This run uses the IHP SG13G2 PDK with a modified .lib file. The gates' delay, capacitance and power values were changed, so the results differ from those of the original IHP SG13G2. The other PDK files (.lef, .gds, wire RC) are unchanged.

--- src/rtl/inst_fetch.sv ---
// Instruction fetch stage: issues sequential word fetches over a req/gnt + in-order rvalid
// interface, buffers returned words with their PCs and hands one {inst, pc} per cycle to decode.
module inst_fetch #(
    parameter int unsigned     XLEN       = 32,
    parameter logic [XLEN-1:0] RESET_PC   = 32'h0000_0000,
    parameter int unsigned     FIFO_DEPTH = 2,
    parameter logic [XLEN-1:0] NOP_INST   = 32'h0000_0013
) (
    input  logic            iClk,
    input  logic            iRst,
    output logic            oImemReq,
    output logic [XLEN-1:0] oImemAddr,
    input  logic            iImemGnt,
    input  logic            iImemRvalid,
    input  logic [XLEN-1:0] iImemRdata,
    input  logic            iFlush,
    input  logic [XLEN-1:0] iFlushPc,
    input  logic            iStall,
    output logic [XLEN-1:0] oInst,
    output logic [XLEN-1:0] oCurPc,
    output logic            oValid
);

    localparam int unsigned AW = $clog2(FIFO_DEPTH);
    localparam int unsigned CW = AW + 1;

    typedef logic [CW-1:0] cnt_t;
    typedef logic [AW-1:0] ptr_t;

    localparam cnt_t            DEPTH_C  = cnt_t'(FIFO_DEPTH);
    localparam logic [XLEN-1:0] PC_STEP  = XLEN'(4);
    localparam logic [XLEN-1:0] PC_ALIGN = ~XLEN'(3);

    logic [XLEN-1:0] req_pc_q, req_pc_d;
    logic [XLEN-1:0] rsp_pc_q, rsp_pc_d;
    cnt_t            outstanding_q, outstanding_d;
    cnt_t            discard_q, discard_d;
    cnt_t            count_q, count_d;
    ptr_t            wr_ptr_q, wr_ptr_d;
    ptr_t            rd_ptr_q, rd_ptr_d;
    logic [XLEN-1:0] inst_q, inst_d;
    logic [XLEN-1:0] cur_pc_q, cur_pc_d;
    logic            valid_q, valid_d;
    logic [XLEN-1:0] fifo_inst_q [FIFO_DEPTH];
    logic [XLEN-1:0] fifo_inst_d [FIFO_DEPTH];
    logic [XLEN-1:0] fifo_pc_q   [FIFO_DEPTH];
    logic [XLEN-1:0] fifo_pc_d   [FIFO_DEPTH];

    logic [CW:0]     occupancy;
    logic            issue;
    logic            grant;
    logic            rsp_accept;
    logic            rsp_drop;
    logic            push;
    logic            pop;
    logic [XLEN-1:0] flush_target;

    // Every issued request reserves a FIFO slot, so a returning word always has room.
    always_comb begin
        occupancy    = {1'b0, outstanding_q} + {1'b0, count_q};
        issue        = iRst & ~iFlush & (occupancy < {1'b0, DEPTH_C});
        grant        = issue & iImemGnt;
        rsp_accept   = iImemRvalid & (outstanding_q != '0);
        rsp_drop     = rsp_accept & (discard_q != '0);
        push         = rsp_accept & ~rsp_drop & ~iFlush;
        pop          = ~iFlush & ~iStall & (count_q != '0);
        flush_target = iFlushPc & PC_ALIGN;
    end

    always_comb begin
        req_pc_d      = grant ? req_pc_q + PC_STEP : req_pc_q;
        rsp_pc_d      = push ? rsp_pc_q + PC_STEP : rsp_pc_q;
        outstanding_d = outstanding_q + cnt_t'(grant) - cnt_t'(rsp_accept);
        discard_d     = discard_q - cnt_t'(rsp_drop);
        count_d       = count_q + cnt_t'(push) - cnt_t'(pop);
        wr_ptr_d      = push ? wr_ptr_q + ptr_t'(1) : wr_ptr_q;
        rd_ptr_d      = pop ? rd_ptr_q + ptr_t'(1) : rd_ptr_q;
        fifo_inst_d   = fifo_inst_q;
        fifo_pc_d     = fifo_pc_q;
        inst_d        = inst_q;
        cur_pc_d      = cur_pc_q;
        valid_d       = valid_q;

        if (push) begin
            fifo_inst_d[wr_ptr_q] = iImemRdata;
            fifo_pc_d[wr_ptr_q]   = rsp_pc_q;
        end

        if (pop) begin
            inst_d   = fifo_inst_q[rd_ptr_q];
            cur_pc_d = fifo_pc_q[rd_ptr_q];
            valid_d  = 1'b1;
        end else if (~iStall | iFlush) begin
            inst_d  = NOP_INST;
            valid_d = 1'b0;
        end

        // Requests still in flight after a redirect return stale words; count them for dropping.
        if (iFlush) begin
            req_pc_d  = flush_target;
            rsp_pc_d  = flush_target;
            discard_d = outstanding_q - cnt_t'(rsp_accept);
            count_d   = '0;
            wr_ptr_d  = '0;
            rd_ptr_d  = '0;
        end
    end

    always_ff @(posedge iClk) begin
        if (!iRst) begin
            req_pc_q      <= RESET_PC;
            rsp_pc_q      <= RESET_PC;
            outstanding_q <= '0;
            discard_q     <= '0;
            count_q       <= '0;
            wr_ptr_q      <= '0;
            rd_ptr_q      <= '0;
            inst_q        <= NOP_INST;
            cur_pc_q      <= '0;
            valid_q       <= 1'b0;
        end else begin
            req_pc_q      <= req_pc_d;
            rsp_pc_q      <= rsp_pc_d;
            outstanding_q <= outstanding_d;
            discard_q     <= discard_d;
            count_q       <= count_d;
            wr_ptr_q      <= wr_ptr_d;
            rd_ptr_q      <= rd_ptr_d;
            inst_q        <= inst_d;
            cur_pc_q      <= cur_pc_d;
            valid_q       <= valid_d;
        end
    end

    always_ff @(posedge iClk) begin
        fifo_inst_q <= fifo_inst_d;
        fifo_pc_q   <= fifo_pc_d;
    end

    assign oImemReq  = issue;
    assign oImemAddr = req_pc_q;
    assign oInst     = inst_q;
    assign oCurPc    = cur_pc_q;
    assign oValid    = valid_q;

    a_no_overflow: assert property (@(posedge iClk) disable iff (!iRst)
        !(push && !pop && (count_q == DEPTH_C)));
    a_outstanding_bound: assert property (@(posedge iClk) disable iff (!iRst)
        (outstanding_q <= DEPTH_C) && (discard_q <= outstanding_q));

endmodule
--- config.mk ---
export PLATFORM = ihp-sg13g2
export DESIGN_NAME = inst_fetch
export DESIGN_NICKNAME = d
export VERILOG_FILES = /design/src/rtl/inst_fetch.sv
export SDC_FILE = /design/constraint.sdc
export NUM_CORES = 1
export LEC_CHECK = 0
export ABC_CLOCK_PERIOD_IN_PS = 2350
export BUFFER_PORTS_ARGS = -buffer_cell sg13g2_buf_2
export CAP_MARGIN = 0
export CELL_PAD_IN_SITES_DETAIL_PLACEMENT = 1
export CELL_PAD_IN_SITES_GLOBAL_PLACEMENT = 2
export CORE_ASPECT_RATIO = 0.75
export CORE_MARGIN = 17
export CORE_UTILIZATION = 44
export DETAILED_ROUTE_END_ITERATION = 12
export LIB_FILES = /design/modified/sg13g2_stdcell_typ_1p20V_25C.lib
export PLACE_DENSITY_LB_ADDON = 0.1
export SLEW_MARGIN = 0
export SYNTH_ARGS = -nofsm -noshare
export SYNTH_HDL_FRONTEND = slang
export SYNTH_SLANG_ARGS = --single-unit
--- constraint.sdc ---
create_clock -name iClk -period 2.35 [get_ports iClk]
set_input_delay 0.235 -clock iClk [delete_from_list [all_inputs] [get_ports iClk]]
set_output_delay 0.235 -clock iClk [all_outputs]
set_load 0.005 [all_outputs]
--- ihp-sg13g2_excerpts/config.mk ---
# From ihp-sg13g2/config.mk (excerpt)
# The design's config.mk overrides what is set with ?=.
export DONT_USE_CELLS += \
sg13g2_lgcp_1 \
sg13g2_sighold \
sg13g2_slgcp_1 \
sg13g2_dfrbp_2
export MIN_ROUTING_LAYER    ?= Metal2
export MAX_ROUTING_LAYER    ?= Metal5
--- ihp-sg13g2_excerpts/tech.lef ---
# From ihp-sg13g2/lef/sg13g2_tech.lef (excerpt)
LAYER Metal1
  TYPE ROUTING ;
  DIRECTION HORIZONTAL ;
  PITCH 0.42 ;
  WIDTH 0.16 ;
END Metal1
LAYER Metal2
  TYPE ROUTING ;
  DIRECTION VERTICAL ;
  PITCH 0.48 ;
  WIDTH 0.20 ;
END Metal2
LAYER Metal3
  TYPE ROUTING ;
  DIRECTION HORIZONTAL ;
  PITCH 0.42 ;
  WIDTH 0.20 ;
END Metal3
LAYER Metal4
  TYPE ROUTING ;
  DIRECTION VERTICAL ;
  PITCH 0.48 ;
  WIDTH 0.20 ;
END Metal4
LAYER Metal5
  TYPE ROUTING ;
  DIRECTION HORIZONTAL ;
  PITCH 0.42 ;
  WIDTH 0.20 ;
END Metal5
# From ihp-sg13g2/lef/sg13g2_stdcell.lef (excerpt)
SITE CoreSite
  CLASS CORE ;
  SIZE 0.48 BY 3.78 ;
END CoreSite
--- ihp-sg13g2_excerpts/setRC.tcl ---
# From ihp-sg13g2/setRC.tcl (excerpt)
# Resistance in kohm and capacitance in pF, per um of wire. Final timing uses extracted values instead.
set_layer_rc -layer Metal2 -resistance 2.53519E-03 -capacitance 1.69121E-04
set_layer_rc -layer Metal3 -resistance 1.54329E-03 -capacitance 1.82832E-04
set_layer_rc -layer Metal4 -resistance 6.31424E-04 -capacitance 1.66454E-04
set_layer_rc -layer Metal5 -resistance 6.84051E-04 -capacitance 8.57431E-05
set_wire_rc -signal -resistance 2.07259E-03 -capacitance 1.73072E-04
set_wire_rc -clock -resistance 2.48603E-03 -capacitance 1.44812E-04
--- ihp-sg13g2_excerpts/modified/cells.lib ---
/* modified .lib: these are not the original PDK's values */
/* An excerpt, not the whole library; the values are the modified ones that the flow read. It holds,
   for a selection of cell families, the type with the most total area after synthesis of the first
   run. Some cells of the worst setup path after layout of the first run are included. Delay tables
   are given for some arcs of that path, cut to the rows and columns near its slews and loads.
   Further tables are examples, with their first few index points only. Other cells, attributes and
   tables are omitted. */
/* /design/modified/sg13g2_stdcell_typ_1p20V_25C.lib (modified) */
library (sg13g2_stdcell_typ_1p20V_25C) {
  delay_model : table_lookup;
  capacitive_load_unit (1,pf);
  leakage_power_unit : "1pW";
  time_unit : "1ns";
  voltage_unit : "1V";
  nom_voltage : 1.2;
  power_lut_template (POWER_7x7ds1) {
    variable_1 : input_transition_time;
    variable_2 : total_output_net_capacitance;
  }
  lu_table_template (TIMING_DELAY_7x7ds1) {
    variable_1 : input_net_transition;
    variable_2 : total_output_net_capacitance;
  }
  power_lut_template (passive_POWER_7x1ds1) {
    variable_1 : input_transition_time;
  }
  cell (sg13g2_a21oi_1) {
    area : 9.072;
    cell_leakage_power : 58.3833;
    pin (Y) {
      direction : "output";
      function : "!((A1*A2)+B1)";
      timing () {
        related_pin : "A1";
        timing_sense : negative_unate;
        timing_type : combinational;
        cell_rise (TIMING_DELAY_7x7ds1) {
          index_1 ("0.0186, 0.0966");
          index_2 ("0.001, 0.0234");
          values ( \
            "0.0384664, 0.146536", \
            "0.0595712, 0.173153" \
          );
        }
      }
    }
    pin (A1) {
      direction : "input";
      capacitance : 0.00310434;
    }
    pin (A2) {
      direction : "input";
      capacitance : 0.00314097;
    }
    pin (B1) {
      direction : "input";
      capacitance : 0.00296464;
    }
  }
  cell (sg13g2_and4_1) {
    area : 14.5152;
    cell_leakage_power : 89.6263;
    pin (X) {
      direction : "output";
      function : "(A*B*C*D)";
      timing () {
        related_pin : "A";
        timing_sense : positive_unate;
        timing_type : combinational;
        cell_rise (TIMING_DELAY_7x7ds1) {
          index_1 ("0.0186, 0.0966, 0.174");
          index_2 ("0.001, 0.0234, 0.039");
          values ( \
            "0.0705455, 0.121923, 0.150175", \
            "0.0891932, 0.140996, 0.169198", \
            "0.104423, 0.156795, 0.185185" \
          );
        }
      }
    }
    pin (A) {
      direction : "input";
      capacitance : 0.00227498;
    }
    pin (B) {
      direction : "input";
      capacitance : 0.00239596;
    }
    pin (C) {
      direction : "input";
      capacitance : 0.00239154;
    }
    pin (D) {
      direction : "input";
      capacitance : 0.00239918;
    }
  }
  cell (sg13g2_buf_1) {
    area : 7.2576;
    pin (X) {
      direction : "output";
      function : "A";
      timing () {
        related_pin : "A";
        timing_sense : positive_unate;
        timing_type : combinational;
        cell_rise (TIMING_DELAY_7x7ds1) {
          index_1 ("0.0966, 0.174, 0.3294");
          index_2 ("0.0234, 0.039, 0.0648");
          values ( \
            "0.155197, 0.20059, 0.275278", \
            "0.17761, 0.222917, 0.29773", \
            "0.210812, 0.256033, 0.330509" \
          );
        }
      }
    }
    pin (A) {
      direction : "input";
      capacitance : 0.0028066;
    }
  }
  cell (sg13g2_buf_4) {
    area : 14.5152;
    cell_leakage_power : 182.171;
    pin (X) {
      direction : "output";
      function : "A";
    }
    pin (A) {
      direction : "input";
      capacitance : 0.00459067;
    }
  }
  cell (sg13g2_dfrbpq_1) {
    area : 48.9888;
    cell_leakage_power : 260.363;
    pin (Q) {
      direction : "output";
      function : "IQ";
      timing () {
        related_pin : "CLK";
        timing_sense : non_unate;
        timing_type : rising_edge;
        cell_rise (TIMING_DELAY_7x7ds1) {
          index_1 ("0.0186, 0.0966");
          index_2 ("0.0234, 0.039, 0.0648");
          values ( \
            "0.166167, 0.198654, 0.252556", \
            "0.194776, 0.227351, 0.280984" \
          );
        }
      }
    }
    pin (CLK) {
      direction : "input";
      capacitance : 0.00332362;
      internal_power () {
        rise_power (passive_POWER_7x1ds1) {
          index_1 ("0.0186, 0.0966, 0.174");
          values ( \
            "0.0125934, 0.012153, 0.0121831" \
          );
        }
      }
    }
    pin (D) {
      direction : "input";
      capacitance : 0.00170354;
    }
    pin (RESET_B) {
      direction : "input";
      capacitance : 0.00610399;
    }
    ff (IQ,IQN) {
      clear : "RESET_B'";
      clocked_on : "CLK";
      next_state : "D";
    }
  }
  cell (sg13g2_inv_1) {
    area : 5.4432;
    cell_leakage_power : 34.0217;
    pin (Y) {
      direction : "output";
      function : "!(A)";
      timing () {
        related_pin : "A";
        timing_sense : negative_unate;
        timing_type : combinational;
        cell_rise (TIMING_DELAY_7x7ds1) {
          index_1 ("0.0186, 0.0966, 0.174");
          index_2 ("0.001, 0.0234");
          values ( \
            "0.0176856, 0.0730113", \
            "0.0342567, 0.109546", \
            "0.042535, 0.138486" \
          );
        }
      }
    }
    pin (A) {
      direction : "input";
      capacitance : 0.00384238;
    }
  }
  cell (sg13g2_mux2_1) {
    area : 18.144;
    cell_leakage_power : 130.56;
    pin (X) {
      direction : "output";
      function : "(!S*A0)+(S*A1)";
      timing () {
        related_pin : "A0";
        timing_sense : positive_unate;
        timing_type : combinational;
        cell_rise (TIMING_DELAY_7x7ds1) {
          index_1 ("0.0186, 0.0966, 0.174");
          index_2 ("0.001, 0.0234");
          values ( \
            "0.0660981, 0.125182", \
            "0.0958103, 0.155173", \
            "0.116029, 0.176139" \
          );
        }
      }
      internal_power () {
        related_pin : "S";
        rise_power (POWER_7x7ds1) {
          index_1 ("0.0186, 0.0966");
          index_2 ("0.001, 0.0234");
          values ( \
            "0.00953061, 0.00993024", \
            "0.0094347, 0.00981407" \
          );
        }
      }
    }
    pin (A0) {
      direction : "input";
      capacitance : 0.0030308;
    }
    pin (A1) {
      direction : "input";
      capacitance : 0.00314422;
    }
    pin (S) {
      direction : "input";
      capacitance : 0.00550484;
    }
  }
  cell (sg13g2_nand2_1) {
    area : 7.2576;
    cell_leakage_power : 42.2477;
    pin (Y) {
      direction : "output";
      function : "!(A*B)";
    }
    pin (A) {
      direction : "input";
      capacitance : 0.00363627;
    }
    pin (B) {
      direction : "input";
      capacitance : 0.00375243;
    }
  }
  cell (sg13g2_nand3_1) {
    area : 9.072;
    pin (Y) {
      direction : "output";
      function : "!(A*B*C)";
      timing () {
        related_pin : "C";
        timing_sense : negative_unate;
        timing_type : combinational;
        cell_fall (TIMING_DELAY_7x7ds1) {
          index_1 ("0.0966, 0.174");
          index_2 ("0.001, 0.0234, 0.039, 0.0648");
          values ( \
            "0.0513936, 0.138733, 0.196658, 0.2921", \
            "0.0619312, 0.155113, 0.213802, 0.309456" \
          );
        }
      }
    }
    pin (A) {
      direction : "input";
      capacitance : 0.00362851;
    }
    pin (B) {
      direction : "input";
      capacitance : 0.00379196;
    }
    pin (C) {
      direction : "input";
      capacitance : 0.00375375;
    }
  }
  cell (sg13g2_nand4_1) {
    area : 10.8864;
    pin (Y) {
      direction : "output";
      function : "!(A*B*C*D)";
      timing () {
        related_pin : "C";
        timing_sense : negative_unate;
        timing_type : combinational;
        cell_rise (TIMING_DELAY_7x7ds1) {
          index_1 ("0.0186, 0.0966");
          index_2 ("0.001, 0.0234");
          values ( \
            "0.0207183, 0.0606816", \
            "0.0401078, 0.087787" \
          );
        }
      }
    }
    pin (A) {
      direction : "input";
      capacitance : 0.0036175;
    }
    pin (B) {
      direction : "input";
      capacitance : 0.00379303;
    }
    pin (C) {
      direction : "input";
      capacitance : 0.00381663;
    }
    pin (D) {
      direction : "input";
      capacitance : 0.00377917;
    }
  }
  cell (sg13g2_nor2_1) {
    area : 7.2576;
    cell_leakage_power : 63.8511;
    pin (Y) {
      direction : "output";
      function : "!(A+B)";
      internal_power () {
        related_pin : "B";
        rise_power (POWER_7x7ds1) {
          index_1 ("0.0186, 0.0966, 0.174");
          index_2 ("0.001, 0.0234");
          values ( \
            "0.00212556, 0.00252312", \
            "0.00204618, 0.0022821", \
            "0.00219281, 0.00226105" \
          );
        }
      }
    }
    pin (A) {
      direction : "input";
      capacitance : 0.00328393;
    }
    pin (B) {
      direction : "input";
      capacitance : 0.00315258;
    }
  }
  cell (sg13g2_nor4_2) {
    area : 21.7728;
    pin (Y) {
      direction : "output";
      function : "!(A+B+C+D)";
      timing () {
        related_pin : "A";
        timing_sense : negative_unate;
        timing_type : combinational;
        cell_rise (TIMING_DELAY_7x7ds1) {
          index_1 ("0.0966, 0.174, 0.3294, 0.6408");
          index_2 ("0.0468, 0.078");
          values ( \
            "0.247272, 0.358297", \
            "0.258992, 0.370144", \
            "0.279584, 0.391099", \
            "0.314191, 0.429266" \
          );
        }
      }
    }
    pin (A) {
      direction : "input";
      capacitance : 0.00621959;
    }
    pin (B) {
      direction : "input";
      capacitance : 0.00617453;
    }
    pin (C) {
      direction : "input";
      capacitance : 0.00612582;
    }
    pin (D) {
      direction : "input";
      capacitance : 0.00597669;
    }
  }
  cell (sg13g2_o21ai_1) {
    area : 9.072;
    cell_leakage_power : 103.845;
    pin (Y) {
      direction : "output";
      function : "!((A1+A2)*B1)";
      timing () {
        related_pin : "A1";
        timing_sense : negative_unate;
        timing_type : combinational;
        cell_rise (TIMING_DELAY_7x7ds1) {
          index_1 ("0.0186, 0.0966, 0.174");
          index_2 ("0.001, 0.0234");
          values ( \
            "0.0507995, 0.169957", \
            "0.0724647, 0.194584", \
            "0.0865518, 0.215661" \
          );
        }
      }
    }
    pin (A1) {
      direction : "input";
      capacitance : 0.00343898;
    }
    pin (A2) {
      direction : "input";
      capacitance : 0.00340741;
    }
    pin (B1) {
      direction : "input";
      capacitance : 0.00327382;
    }
  }
  cell (sg13g2_or3_1) {
    area : 12.7008;
    cell_leakage_power : 114.608;
    pin (X) {
      direction : "output";
      function : "(A+B+C)";
    }
    pin (A) {
      direction : "input";
      capacitance : 0.00324279;
    }
    pin (B) {
      direction : "input";
      capacitance : 0.00315954;
    }
    pin (C) {
      direction : "input";
      capacitance : 0.00300385;
    }
  }
  cell (sg13g2_or4_1) {
    area : 14.5152;
    pin (X) {
      direction : "output";
      function : "(A+B+C+D)";
      timing () {
        related_pin : "D";
        timing_sense : positive_unate;
        timing_type : combinational;
        cell_fall (TIMING_DELAY_7x7ds1) {
          index_1 ("0.0186, 0.0966, 0.174");
          index_2 ("0.001, 0.0234");
          values ( \
            "0.118202, 0.191049", \
            "0.139924, 0.213068", \
            "0.16006, 0.233539" \
          );
        }
      }
    }
    pin (A) {
      direction : "input";
      capacitance : 0.00323481;
    }
    pin (B) {
      direction : "input";
      capacitance : 0.00312144;
    }
    pin (C) {
      direction : "input";
      capacitance : 0.00308049;
    }
    pin (D) {
      direction : "input";
      capacitance : 0.00297786;
    }
  }
  cell (sg13g2_tiehi) {
    area : 7.2576;
    cell_leakage_power : 35.4203;
    pin (L_HI) {
      direction : "output";
      function : "1";
    }
  }
  cell (sg13g2_xnor2_1) {
    area : 14.5152;
    cell_leakage_power : 91.5405;
    pin (Y) {
      direction : "output";
      function : "!(A^B)";
      timing () {
        related_pin : "A";
        timing_sense : non_unate;
        timing_type : combinational;
        cell_rise (TIMING_DELAY_7x7ds1) {
          index_1 ("0.0186, 0.0966");
          index_2 ("0.001, 0.0234, 0.039");
          values ( \
            "0.042429, 0.145404, 0.215551", \
            "0.0639115, 0.170495, 0.240926" \
          );
        }
      }
    }
    pin (A) {
      direction : "input";
      capacitance : 0.00697102;
    }
    pin (B) {
      direction : "input";
      capacitance : 0.0063095;
    }
  }
}
Results with the modified .lib:
Word-level counts from Yosys, hierarchy flattened
Index checks and enable logic that the tools add are counted.
{ "totals": {"input_bits": 70, "out_inout_bits": 98, "word_cells": 74, "reg_bits": 265} }
{ "op_classes": {"addsub": 11, "n_lt_le_gt_ge": 4, "reduce_logical": 8, "muxes": 19, "bitwise_logic": 16} }
{ "op_table": {"columns": ["cell", "count"], "rows": [
  ["32-bit 2-to-1 mux", 13],
  ["64-bit bitwise mux", 2],
  ["32-bit by 3-bit adder with 32-bit output, second input constant", 2],
  ["32-bit demux with 1-bit select", 1],
  ["2-bit nonzero test", 6],
  ["1-bit AND", 9],
  ["2-bit by 1-bit subtractor with 2-bit output", 4],
  ["2-bit by 1-bit adder with 2-bit output", 2],
  ["2-bit greater-or-equal comparator, second input constant", 2],
  ["1-bit inverter", 4],
  ["1-bit inverter with 2-bit output", 2],
  ["2-bit by 2-bit adder with 3-bit output", 1],
  ["3-bit by 2-bit < comparator with 1-bit output, second input constant", 1],
  ["1-bit adder, second input constant", 2],
  ["2-bit by 1-bit < comparator with 1-bit output, second input constant", 1],
  ["1-bit 2-to-1 mux", 2],
  ["2-bit 2-to-1 mux", 1],
  ["2-bit OR reduction", 1],
  ["1-bit logical AND", 1],
  ["1-bit OR", 1]
]} }

Logic depth before layout (Yosys ltp)
Gate-level depths: netlist of the first run.
{ "logic_depth": {"word_depth": 8, "mapped_depth": 10, "depth_no_buf": 5} }

Worst setup path after synthesis of the first run
No wires, ideal clock.
{ "synth_path": {"path_kind": "input-to-reg", "start": "input port iRst", "end": "register req_pc_q[17], in the netlist oImemAddr[17]", "path_buffers": 4, "path_slack_ns": 1.276, "arrival_ns": 0.981, "setup_time_ns": 0.093, "t_required_ns": 2.257, "path_stages": 9, "cell_sequence": "buf_8 -> nor2b_2 -> buf_8 -> and4_1 -> buf_8 -> buf_8 -> and4_1 -> mux2_1 -> a21oi_1"} }
{ "synth_between": {"elab_chain_len": 4} }
{ "synth_rtl": {"columns": ["element", "line_no", "text"], "rows": [
  ["start: declaration", "10", "input logic iRst,"],
  ["1-bit AND (2 in series)", "61", "issue = iRst & ~iFlush & (occupancy < {1'b0, DEPTH_C});"],
  ["1-bit AND", "62", "grant = issue & iImemGnt;"],
  ["2-bit nonzero test (no line)", null, null],
  ["end signal: assignment", "122", "req_pc_q <= req_pc_d;"],
  ["end: declaration", "34", "logic [XLEN-1:0] req_pc_q, req_pc_d;"]
]} }
Parallel ways exist; a longest one is shown, timed or not.
A chain may end at the register's enable or synchronous reset.

Worst setup path in the final report of the first run
{ "layout_path": {"start": "register rsp_pc_q[3]", "end": "register rsp_pc_q[26]"} }
{ "layout_between": {"elab_chain_len": 3} }
{ "layout_rtl": {"columns": ["element", "line_no", "text"], "rows": [
  ["start: declaration", "35", "logic [XLEN-1:0] rsp_pc_q, rsp_pc_d;"],
  ["start signal: assignment", "123", "rsp_pc_q <= rsp_pc_d;"],
  ["32-bit by 3-bit adder with 32-bit output", "72", "rsp_pc_d = push ? rsp_pc_q + PC_STEP : rsp_pc_q;"],
  ["32-bit 2-to-1 mux", "72", null],
  ["32-bit 2-to-1 mux", "99", "if (iFlush) begin"]
]} }
No other way between the ends. The select of a mux whose other input is x is not followed.

Cells and area after synthesis of the first run, for the excerpt's cell types
{ "synth_cells_by_type": {"columns": ["lib_cell", "count", "total_area_um2"], "rows": [
  ["dfrbpq_1", 255, 12492.1],
  ["mux2_1", 165, 2993.8],
  ["nor2_1", 103, 747.5],
  ["a21oi_1", 74, 671.3],
  ["o21ai_1", 70, 635.0],
  ["nand2_1", 82, 595.1],
  ["nand3_1", 36, 326.6],
  ["buf_4", 21, 304.8],
  ["nand4_1", 28, 304.8],
  ["buf_1", 32, 232.2],
  ["and4_1", 12, 174.2],
  ["xnor2_1", 11, 159.7],
  ["inv_1", 14, 76.2],
  ["nor4_2", 3, 65.3],
  ["or3_1", 5, 63.5],
  ["or4_1", 4, 58.1],
  ["tiehi", 1, 7.3],
  ["types not in the excerpt (21)", 223, 2451.5],
  ["all cells", 1139, 22359.1]
]} }

Worst setup path after layout of the first run, arc by arc
Loads are pin plus wire capacitance. Wire resistance can move a delay away from a plain table lookup.
{ "layout_path_start": {"path_kind": "reg-to-reg", "launch_clk_at_ns": 0.3370} }
{ "layout_path_arcs": {"columns": ["lib_cell", "arc", "edges", "input_wire_delay_ns", "in_slew_ns", "load_pF", "cell_delay_ns", "out_arrival_ns"], "rows": [
  ["dfrbpq_1", "CLK to Q", "rise to rise", 0.0000, 0.0277, 0.0456, 0.2152, 0.5521],
  ["nand4_1", "B to Y", "rise to fall", 0.0009, 0.1422, 0.0278, 0.2071, 0.7601],
  ["nor4_2", "A to Y", "fall to rise", 0.0004, 0.2037, 0.0523, 0.2814, 1.0419],
  ["buf_1", "A to X", "rise to rise", 0.0017, 0.2879, 0.0396, 0.2483, 1.2919],
  ["nand3_1", "C to Y", "rise to fall", 0.0009, 0.1739, 0.0270, 0.1685, 1.4613],
  ["or4_1", "D to X", "fall to fall", 0.0003, 0.1585, 0.0055, 0.1708, 1.6325],
  ["nand4_1", "C to Y", "fall to rise", 0.0000, 0.0419, 0.0028, 0.0298, 1.6624]
]} }
{ "layout_path_end": {"arrival_ns": 1.6624, "t_required_ns": 2.6013, "path_slack_ns": 0.9390} }

Results with the modified .lib:
==> results of run 1 <==
synthesized netlist by cell type (8+ instances only):
cell type / n / share of area, %
inv_1: 14 / 0.34
and3_1: 8 / 0.45
dfrbpq_1: 255 / 56
nand2_1: 82 / 2.7
and2_1: 19 / 0.77
o21ai_1: 70 / 2.8
nor3_1: 13 / 0.53
buf_2: 32 / 1.3
buf_8: 9 / 0.95
xor2_1: 10 / 0.65
nand3_1: 36 / 1.5
buf_4: 21 / 1.4
mux2_1: 165 / 13
nand2b_1: 11 / 0.45
a21oi_1: 74 / 3.0
xnor2_1: 11 / 0.71
buf_1: 32 / 1.0
nand4_1: 28 / 1.4
and4_1: 12 / 0.78
a22oi_1: 42 / 2.0
nor2_1: 103 / 3.3
nor2b_1: 49 / 2.0
per-stage QoR:
step | cells | util [%] | cell area, sq um
floorplan | 1396 | - | 24200
global placement | 1573 | 50.9 | 25500
detailed placement | 1573 | 50.9 | 25500
CTS | 1615 | 54.2 | 27100
global route | 1615 | 54.2 | 27100
finish | 1615 | 54.2 | 27100
routing by layer:
layer / global-route usage, % / vias up
Metal5: 0 / -
Metal4: 0.0320 / 0
Metal3: 15.5 / 42
Metal2: 19.7 / 3921
Metal1: - / 4895
cells in the final DEF (no fill, tap or decap):
cell | netlist | layout
a21o_1 | 2 | 2
a21oi_1 | 74 | 74
a21oi_2 | 1 | 1
a221oi_1 | 6 | 6
a22oi_1 | 42 | 42
and2_1 | 19 | 19
and3_1 | 8 | 8
and4_1 | 12 | 12
buf_1 | 32 | 99
buf_16 | 1 | 32
buf_2 | 32 | 170
buf_4 | 21 | 3
buf_8 | 9 | 10
dfrbpq_1 | 255 | 255
inv_1 | 14 | 14
mux2_1 | 165 | 165
mux2_2 | 2 | 2
nand2_1 | 82 | 82
nand2b_1 | 11 | 11
nand3_1 | 36 | 36
nand3b_1 | 3 | 3
nand4_1 | 28 | 28
nor2_1 | 103 | 103
nor2_2 | 2 | 2
nor2b_1 | 49 | 49
nor2b_2 | 1 | 1
nor3_1 | 13 | 13
nor3_2 | 1 | 1
nor4_1 | 7 | 7
nor4_2 | 3 | 3
o21ai_1 | 70 | 70
or2_1 | 3 | 3
or3_1 | 5 | 5
or4_1 | 4 | 4
tiehi | 1 | 255
tielo | 1 | 4
xnor2_1 | 11 | 11
xor2_1 | 10 | 10
power by group through the flow:
| stage | Clock, mW | Combinational [mW] | Sequential (mW) |
|---|---|---|---|
| 6_report | 3.01 | 0.638 | 7.33 |
| 5_1_grt | 3.23 | 0.720 | 7.35 |
| 4_1_cts | 3.08 | 0.641 | 7.33 |
| 3_5_place_dp | 0 | 0.636 | 7.39 |
| 3_3_place_gp | 0 | 0.627 | 7.38 |
| 2_1_floorplan | 0 | 0.485 | 7.33 |
layout make-up:
class	count	area, sq um
repair buffers	272	2320
clock buffers	42	1670
flip-flops and latches	255	12500
fillers	3231	22900
tie cells	259	1880
inverters	14	76.2
multi-input cells	773	8690
worst max-delay path: stages (launching register included):
cell,delay (ps)
dfrbpq_1,220
nand4_1,210
nor4_2,280
buf_1,250
nand3_1,170
or4_1,170
nand4_1,30
path summary, 6_finish.rpt:
path / end / slack (ps) / depth (start not counted)
max reg2reg: rsp_pc_q[26] / 940 / 6
min: oImemAddr[12] / 50 / 3
max: rsp_pc_q[26] / 940 / 6
min reg2reg: fifo_pc_q[23] / 210 / 2
state kept, by name (all words and copies together), names as in the netlist:
register / count
discard_q: 2
oCurPc: 30
rsp_pc_q: 30
count_q: 2
outstanding_q: 2
oValid: 1
wr_ptr_q: 1
fifo_inst_q: 64
oImemAddr: 30
oInst: 32
fifo_pc_q: 60
rd_ptr_q: 1
cell families after synthesis:
logic type / Yosys count
other cells: 2
simple gates: 390
buf+inv: 109
mux: 167
xor+xnor: 21
flops: 255
compound gates: 195
==> flow_metrics.tcl, run 1 <==
set metrics [dict create \
    status "finished, final reports clean" \
    finalSetupViolCount 0 \
    min_from "iFlushPc[12]" \
    ys_types 38 \
    grt_pass1_wl_microns 69600 \
    finClkSkew_ps 8.75 \
    yosys_warnings 1 \
    antenna_found_initial 0 \
    clk_pin_slew_ps 30 \
    finalPower_mw 11.0 \
    fp.coreArea_sq_um 50100 \
    drv_fanout 0 \
    globalplace.congestion 0.529 \
    die-height_microns 229 \
    ir_drop_mv 17.8 \
    period_minus_slack_ps 1410 \
    netlist_area_sq_um 22400 \
    hpwl_microns 35400 \
    syn_inst 1139 \
    firstDrtPassIters 4 \
    syn_to_final_growth_pct 21.3 \
    p_switching_mw 1.90 \
    fin_ws_ps 939 \
    p_int_mw 9.07 \
    nNetsFinal 1686 \
    post_cts_resized 0 \
    start_util_pct 44.7 \
    drv_slew 0 \
    io_pins 168 \
    clk_latency_ps 340 \
    tritoncts "built" \
    place_ws_ps 725 \
    drtAntennaViolNets 0 \
    cts.sinks 255 \
    portBuffers 161 \
    start_kind "register" \
    combPwrFrac_pct 5.8 \
    die-width_microns 294 \
    r2r_start "rsp_pc_q[3]" \
    tap_cells 0 \
    crit_path_end_kind "register" \
    drt-initial-drc-count 367 \
    maxCapViolations 0 \
    synthMuxAreaShare_pct 13.6 \
    avgViaCountPerCell 5.48 \
    hold_violations 0 \
    slew_headroom_pct 79.7 \
    yosysSeqAreaShare_pct 55.9 \
    vias 8858 \
    ys_seq_elements 255 \
    synth_comb_area_leader "simple AND/OR/NAND/NOR gates" \
    grt_overflow 0 \
    metal3_length_microns 21500 \
    tightest_slew_ps 509 \
    synthXorXnorAreaFrac_pct 1.36 \
    drt-total-wl_microns 44600 \
    seq_power_share_pct 66.7 \
    wl_metal4_microns 187 \
    avgSynthCellArea_sq_um 19.6 \
    die_area_sq_um 67500 \
    arrival_ps 1660 \
    p_leak_nw 858 \
    wl_metal2_microns 22900 \
    cts_hold_buf 0 \
    min_path_type "primary input to register" \
    cts_buffer_depth 3 \
    worstSetupPathType "register to register" \
    swShare_pct 17.3 \
    path_max_fanout 8 \
    cts_max_level 3 \
    rsz0062_at_grt "false" \
    post-route-period-util_pct 60.0 \
    postCtsSetupBuffers 0 \
    powerDensity_nw_per_um2 405 \
    synth_compound_area_share_pct 8.45 \
    power_frac_clock_pct 27.5 \
    synthFlopType "dfrbpq_1" \
    grt_max_degree 9 \
    drt-wirelength-per-cell_microns 27.6 \
    root_buffer "buf_8" \
    cts_buffers 41 \
    grt_pass1_vias 9993 \
    worstSetupStartpoint "rsp_pc_q[3]" \
    diodes 0 \
    required_ps 2600 \
    grt.total_usage_pct 8.72 \
    holdWs_ps 50.2 \
    max_freq_mhz 709 \
    top_layer_used "Metal4" \
    setup_tns_ps 0 \
    drc 0 \
    rows 51 \
    drive_above_1_share_pct 13.9 \
    yosys.area_share.simple_pct 15.5 \
]
No activity file was read; power rests on OpenSTA's default activity.
==> run 2: changes to the inputs <==
- ABC_CLOCK_PERIOD_IN_PS: 2350 -> 1400
- CORE_UTILIZATION: 44 -> 41
- clock period: 2.35 -> 1.4 ns (I/O delays scaled with it)
Results with the modified .lib:
==> run 2 against run 1 <==
  * Sequential share of layout area down 2.1 points
  * Power up 69%
  * Clock power up 69%
  * First-iteration DRC count down 22%
  * Utilization down 1.5 points
  * Sequential cell count unchanged
  * Critical path depth unchanged
  * Critical path type unchanged
==> flow_metrics.tcl, run 2 (same netlist as run 1, synthesis figures left out) <==
set metrics [dict create \
    portBuffers 161 \
    post-route-period-util_pct 85.2 \
    final_cell_area_sq_um 28400 \
    drv_fanout 0 \
    worstSetupPathType "register to register" \
    fp.coreArea_sq_um 53900 \
    drt-total-wl_microns 46900 \
    die_area_sq_um 71700 \
    drc 0 \
    crit_family "simple AND/OR/NAND/NOR gates" \
    rsz0062_at_grt "false" \
    r2r_start "oImemAddr[13]" \
    globalplace.congestion 0.521 \
    place_ws_ps 164 \
    grt_pass1_vias 10451 \
    hold_violations 0 \
    fin_ws_ps 208 \
    vias 9221 \
    final_cell_mix "dfrbpq_1 (255), tiehi (255), buf_2 (186), mux2_1 (165), nor2_1 (103)" \
    drt-wirelength-per-cell_microns 27.7 \
    largest_register_ff_count 64 \
    r2r_cells 6 \
    cts_max_level 3 \
    worst_path_most_repeated_cell "nand4_1" \
    rows 53 \
    cts_buffer_depth 3 \
    avgViaCountPerCell 5.45 \
    drv_slew 0 \
    nNetsFinal 1762 \
    p_leak_nw 967 \
    max_freq_mhz 839 \
    ir_drop_mv 9.58 \
    finalSetupViolCount 0 \
    io_pins 168 \
    slew_headroom_pct 82.0 \
    powerDensity_nw_per_um2 653 \
    hold_depth 4 \
    grt_pass1_wl_microns 73100 \
    slowest_delay_ps 200 \
    min_from "iFlushPc[3]" \
    drive_above_1_share_pct 15.0 \
    period_minus_slack_ps 1190 \
    cp_num_buf_inv 1 \
    diodes 0 \
    antenna_found_initial 0 \
    swShare_pct 17.5 \
    slowest_stage "dfrbpq_1" \
    status "finished, final reports clean" \
    required_ps 1640 \
    drt-initial-drc-count 288 \
    whs_endpoint "rsp_pc_q[3]" \
    cp_cell_sequence "nand4_1 > nor4_2 > buf_2 > nand4_1 > o21ai_1 > a21oi_1" \
    root_buffer "buf_8" \
    syn_to_final_growth_pct 27.1 \
    min_path_type "primary input to register" \
    start_util_pct 41.4 \
    cts_buffers 41 \
    seq_power_share_pct 66.2 \
    hpwl_microns 36400 \
    postPlaceCellArea_sq_um 25800 \
    arrival_ps 1430 \
    clk_latency_ps 340 \
    grt.total_usage_pct 8.63 \
    timing.rr.end "oImemAddr[27]" \
    tap_cells 0 \
    firstDrtPassIters 4 \
    crit_path_end_kind "register" \
    p_switching_mw 3.26 \
    finClkSkew_ps 13.3 \
    power_frac_clock_pct 27.5 \
    grt_overflow 0 \
    tritoncts "built" \
    combPwrFrac_pct 6.3 \
    drtAntennaViolNets 0 \
    setup_tns_ps 0 \
    rrSetupSlack_ps 210 \
    fillCellCount 3472 \
    start_kind "register" \
    tightest_slew_ps 452 \
    cts.sinks 255 \
    clk_pin_slew_ps 30 \
    top_register "fifo_inst_q" \
    holdWs_ps 29.0 \
    grt_max_degree 9 \
    path_max_fanout 8 \
    p_int_mw 15.3 \
    maxCapViolations 0 \
    die-width_microns 304 \
    die-height_microns 236 \
    post_cts_resized 0 \
]
[run 2: metrics by stage]
| step | total power, mW | std cells | util [%] |
|---|---|---|---|
| 2_1_floorplan | 13.1 | 1396 | - |
| 3_3_place_gp | 13.5 | 1593 | 47.9 |
| 3_5_place_dp | 13.5 | 1593 | 47.9 |
| 4_1_cts | 18.7 | 1691 | 52.7 |
| 5_1_grt | 19.1 | 1691 | 52.7 |
| 6_report | 18.6 | 1691 | 52.7 |
[run 2: layout make-up]
class                      count  area, sq um  share of cell area, %
sequential                   255        12500                   44.0
multi-input combinational    773         8690                   30.6
timing repair buffer         348         3600                   12.7
inverter                      14         76.2                  0.268
clock buffer                  42         1670                   5.89
tie                          259         1880                   6.61
[run 2: how the worst max path moves through the flow]
stage / startpoint / end / slack (ps) / cells after the start
detailed placement: iImemRvalid / fifo_pc_q[3] / 160 / 7
floorplan: iRst / oImemAddr[17] / 420 / 9
finish: oImemAddr[13] / oImemAddr[27] / 210 / 6
global placement: iImemRvalid / fifo_pc_q[3] / 180 / 7
global route: oImemAddr[13] / oImemAddr[27] / 100 / 6
CTS: oImemAddr[2] / oImemAddr[27] / 220 / 6
[run 2: per-layer routing]
layer   global-route usage [%]  wire length (microns)  part of all wire [%]
Metal2                    20.0                  24100                    52
Metal3                    15.0                  22500                    48
Metal4                       0                    212                  0.45
Metal5                       0                      0                     0
[run 2: repair_timing]
action,in CTS,in global routing
setup buffers,0,0
endpoints found under the hold margin,100,0
hold buffers,56,0
[run 2: power by group through the flow]
stage | sequential (mW) | clock [mW] | combinational [mW]
after floorplan | 12.3 | 0 | 0.815
after global placement | 12.4 | 0 | 1.08
after detailed placement | 12.4 | 0 | 1.09
after CTS | 12.3 | 5.20 | 1.17
after global routing | 12.3 | 5.47 | 1.31
final | 12.3 | 5.10 | 1.17
[run 2: worst reg2reg max path, stage delays in order (launching register included)]
cell	delay, ps
dfrbpq_1	200
nand4_1	110
nor4_2	190
buf_2	200
nand4_1	200
o21ai_1	120
a21oi_1	70
==> run 3: changes to the inputs <==
- CORE_MARGIN: 17 -> 22
- GPL_TIMING_DRIVEN: default -> 0
Results with the modified .lib:
==> run 3 against run 2 <==
  * Global-route usage grew 0.60 points
  * Sequential power is essentially flat
  * Clock power is essentially flat
==> flow_metrics.tcl, run 3 (same netlist as run 1, synthesis figures left out) <==
set metrics [dict create \
    status "finished, final reports clean" \
    tritoncts "built" \
    die-width_microns 314 \
    drt-wirelength-per-cell_microns 31.6 \
    root_buffer "buf_8" \
    postPlaceCellArea_sq_um 26200 \
    hold_violations 0 \
    arrival_ps 1570 \
    finalSetupViolCount 0 \
    max_freq_mhz 757 \
    rows 53 \
    cts_buffers 41 \
    tap_cells 0 \
    globalplace.congestion 0.520 \
    portBuffers 159 \
    regArea_sq_um 12500 \
    place_ws_ps -383 \
    post-route-period-util_pct 94.4 \
    grtUsagemetal2_pct 20.8 \
    clk_latency_ps 340 \
    crit_path_end_kind "register" \
    slowest_delay_ps 200 \
    cts_buffer_depth 3 \
    holdWs_ps 28.5 \
    start_util_pct 41.4 \
    grt_pass1_vias 10597 \
    drv_slew 0 \
    rsz0062_at_grt "false" \
    hpwl_microns 43400 \
    slowest_stage "dfrbpq_1" \
    fin_ws_ps 78.5 \
    grt_max_degree 9 \
    grt_overflow 0 \
    top_register "fifo_inst_q" \
    die_area_sq_um 77200 \
    firstDrtPassIters 4 \
    drv_fanout 0 \
    drc 0 \
    busiest_layer "Metal2" \
    tightest_slew_ps 402 \
    final_cell_mix "dfrbpq_1 (255), tiehi (255), buf_2 (215), mux2_1 (165), nor2_1 (103)" \
    die-height_microns 246 \
    maxCapViolations 0 \
    required_ps 1650 \
    crit_family "simple AND/OR/NAND/NOR gates" \
    io_pins 168 \
    final_cell_area_sq_um 28900 \
    cp_cell_sequence "nand4_1 > nor4_2 > buf_4 > buf_1 > nand4_1 > o21ai_1 > a21oi_1" \
    fp.coreArea_sq_um 53900 \
    grtUsagemetal3_pct 16.5 \
    drt-initial-drc-count 349 \
    use_metal4_pct 0.0220 \
    fillCellCount 3431 \
    period_minus_slack_ps 1320 \
    p_leak_nw 959 \
    antenna_found_initial 0 \
    worst_path_most_repeated_cell "nand4_1" \
    slew_headroom_pct 84.0 \
    powerDensity_nw_per_um2 646 \
    diodes 0 \
    clk_pin_slew_ps 30 \
    nNetsFinal 1799 \
    cts_max_level 3 \
    drive_above_1_share_pct 17.4 \
    worstSetupPathType "register to register" \
    drt-total-wl_microns 54700 \
    vias 9526 \
    multi_input_area_sq_um 8690 \
    drtAntennaViolNets 0 \
    start_kind "register" \
    finalPower_mw 18.7 \
    ir_drop_mv 21.5 \
    cts.sinks 255 \
    path_max_fanout 8 \
    finClkSkew_ps 11.7 \
    grt.total_usage_pct 9.23 \
    min_path_type "primary input to register" \
    cp_num_buf_inv 2 \
    syn_to_final_growth_pct 29.2 \
    grt_pass1_wl_microns 81600 \
    avgViaCountPerCell 5.51 \
    largest_register_ff_count 64 \
]
-- run 3: area by class of cell --
type                            count  area share, %
Sequential cell                   255           43.2
Multi-Input combinational cell    773           30.1
Timing Repair Buffer              290           10.4
Tie cell                          259           6.51
Clock buffer                       42           5.79
Buffer                             95           3.76
Inverter                           14          0.264
-- run 3: path summary, 6_finish.rpt --
| check | startpoint | end | slack [ps] | cells after the start |
|---|---|---|---|---|
| hold reg to reg | fifo_pc_q[34] | fifo_pc_q[34] | 200 | 2 |
| hold / removal | iFlushPc[30] | rsp_pc_q[30] | 30 | 3 |
| setup reg to reg | oImemAddr[13] | oImemAddr[27] | 80 | 7 |
| setup / recovery | oImemAddr[13] | oImemAddr[27] | 80 | 7 |
-- run 3: repair_timing --
| item | in CTS | in global routing |
|---|---|---|
| setup buffers | 1 | 0 |
| hold endpoints to repair | 103 | 0 |
| pin swaps | 1 | 1 |
| resized for setup | 20 | 11 |
| endpoints found under the setup margin | 134 | 80 |
| hold buffers | 58 | 0 |
-- run 3: routing by layer --
layer	wire length (microns)	part of all wire (%)	up-vias
Metal1	-	-	5127
Metal2	27700	51	4321
Metal3	26600	49	78
Metal4	379	0.69	0
Metal5	0	0	-
-- run 3: worst reg2reg max path, stage delays in order, from the launching register on --
cell and delay, ps:
dfrbpq_1 200, nand4_1 110, nor4_2 200, buf_4 170
buf_1 200, nand4_1 190, o21ai_1 100, a21oi_1 60
-- run 3: where the power goes --
part / internal, mW / switching [mW]
Combinational: 0.625 / 0.611
Sequential: 12.0 / 0.260
Clock: 2.66 / 2.46
-- run 3: stage by stage --
| step | TNS, ps | utilization (%) | instances |
|---|---|---|---|
| finish | 0 | 53.5 | 1728 |
| global route | 0 | 53.5 | 1728 |
| CTS | 0 | 53.5 | 1728 |
| detailed placement | -23200 | 48.5 | 1627 |
| global placement | 0 | 47.6 | 1555 |
| floorplan | 0 | - | 1396 |
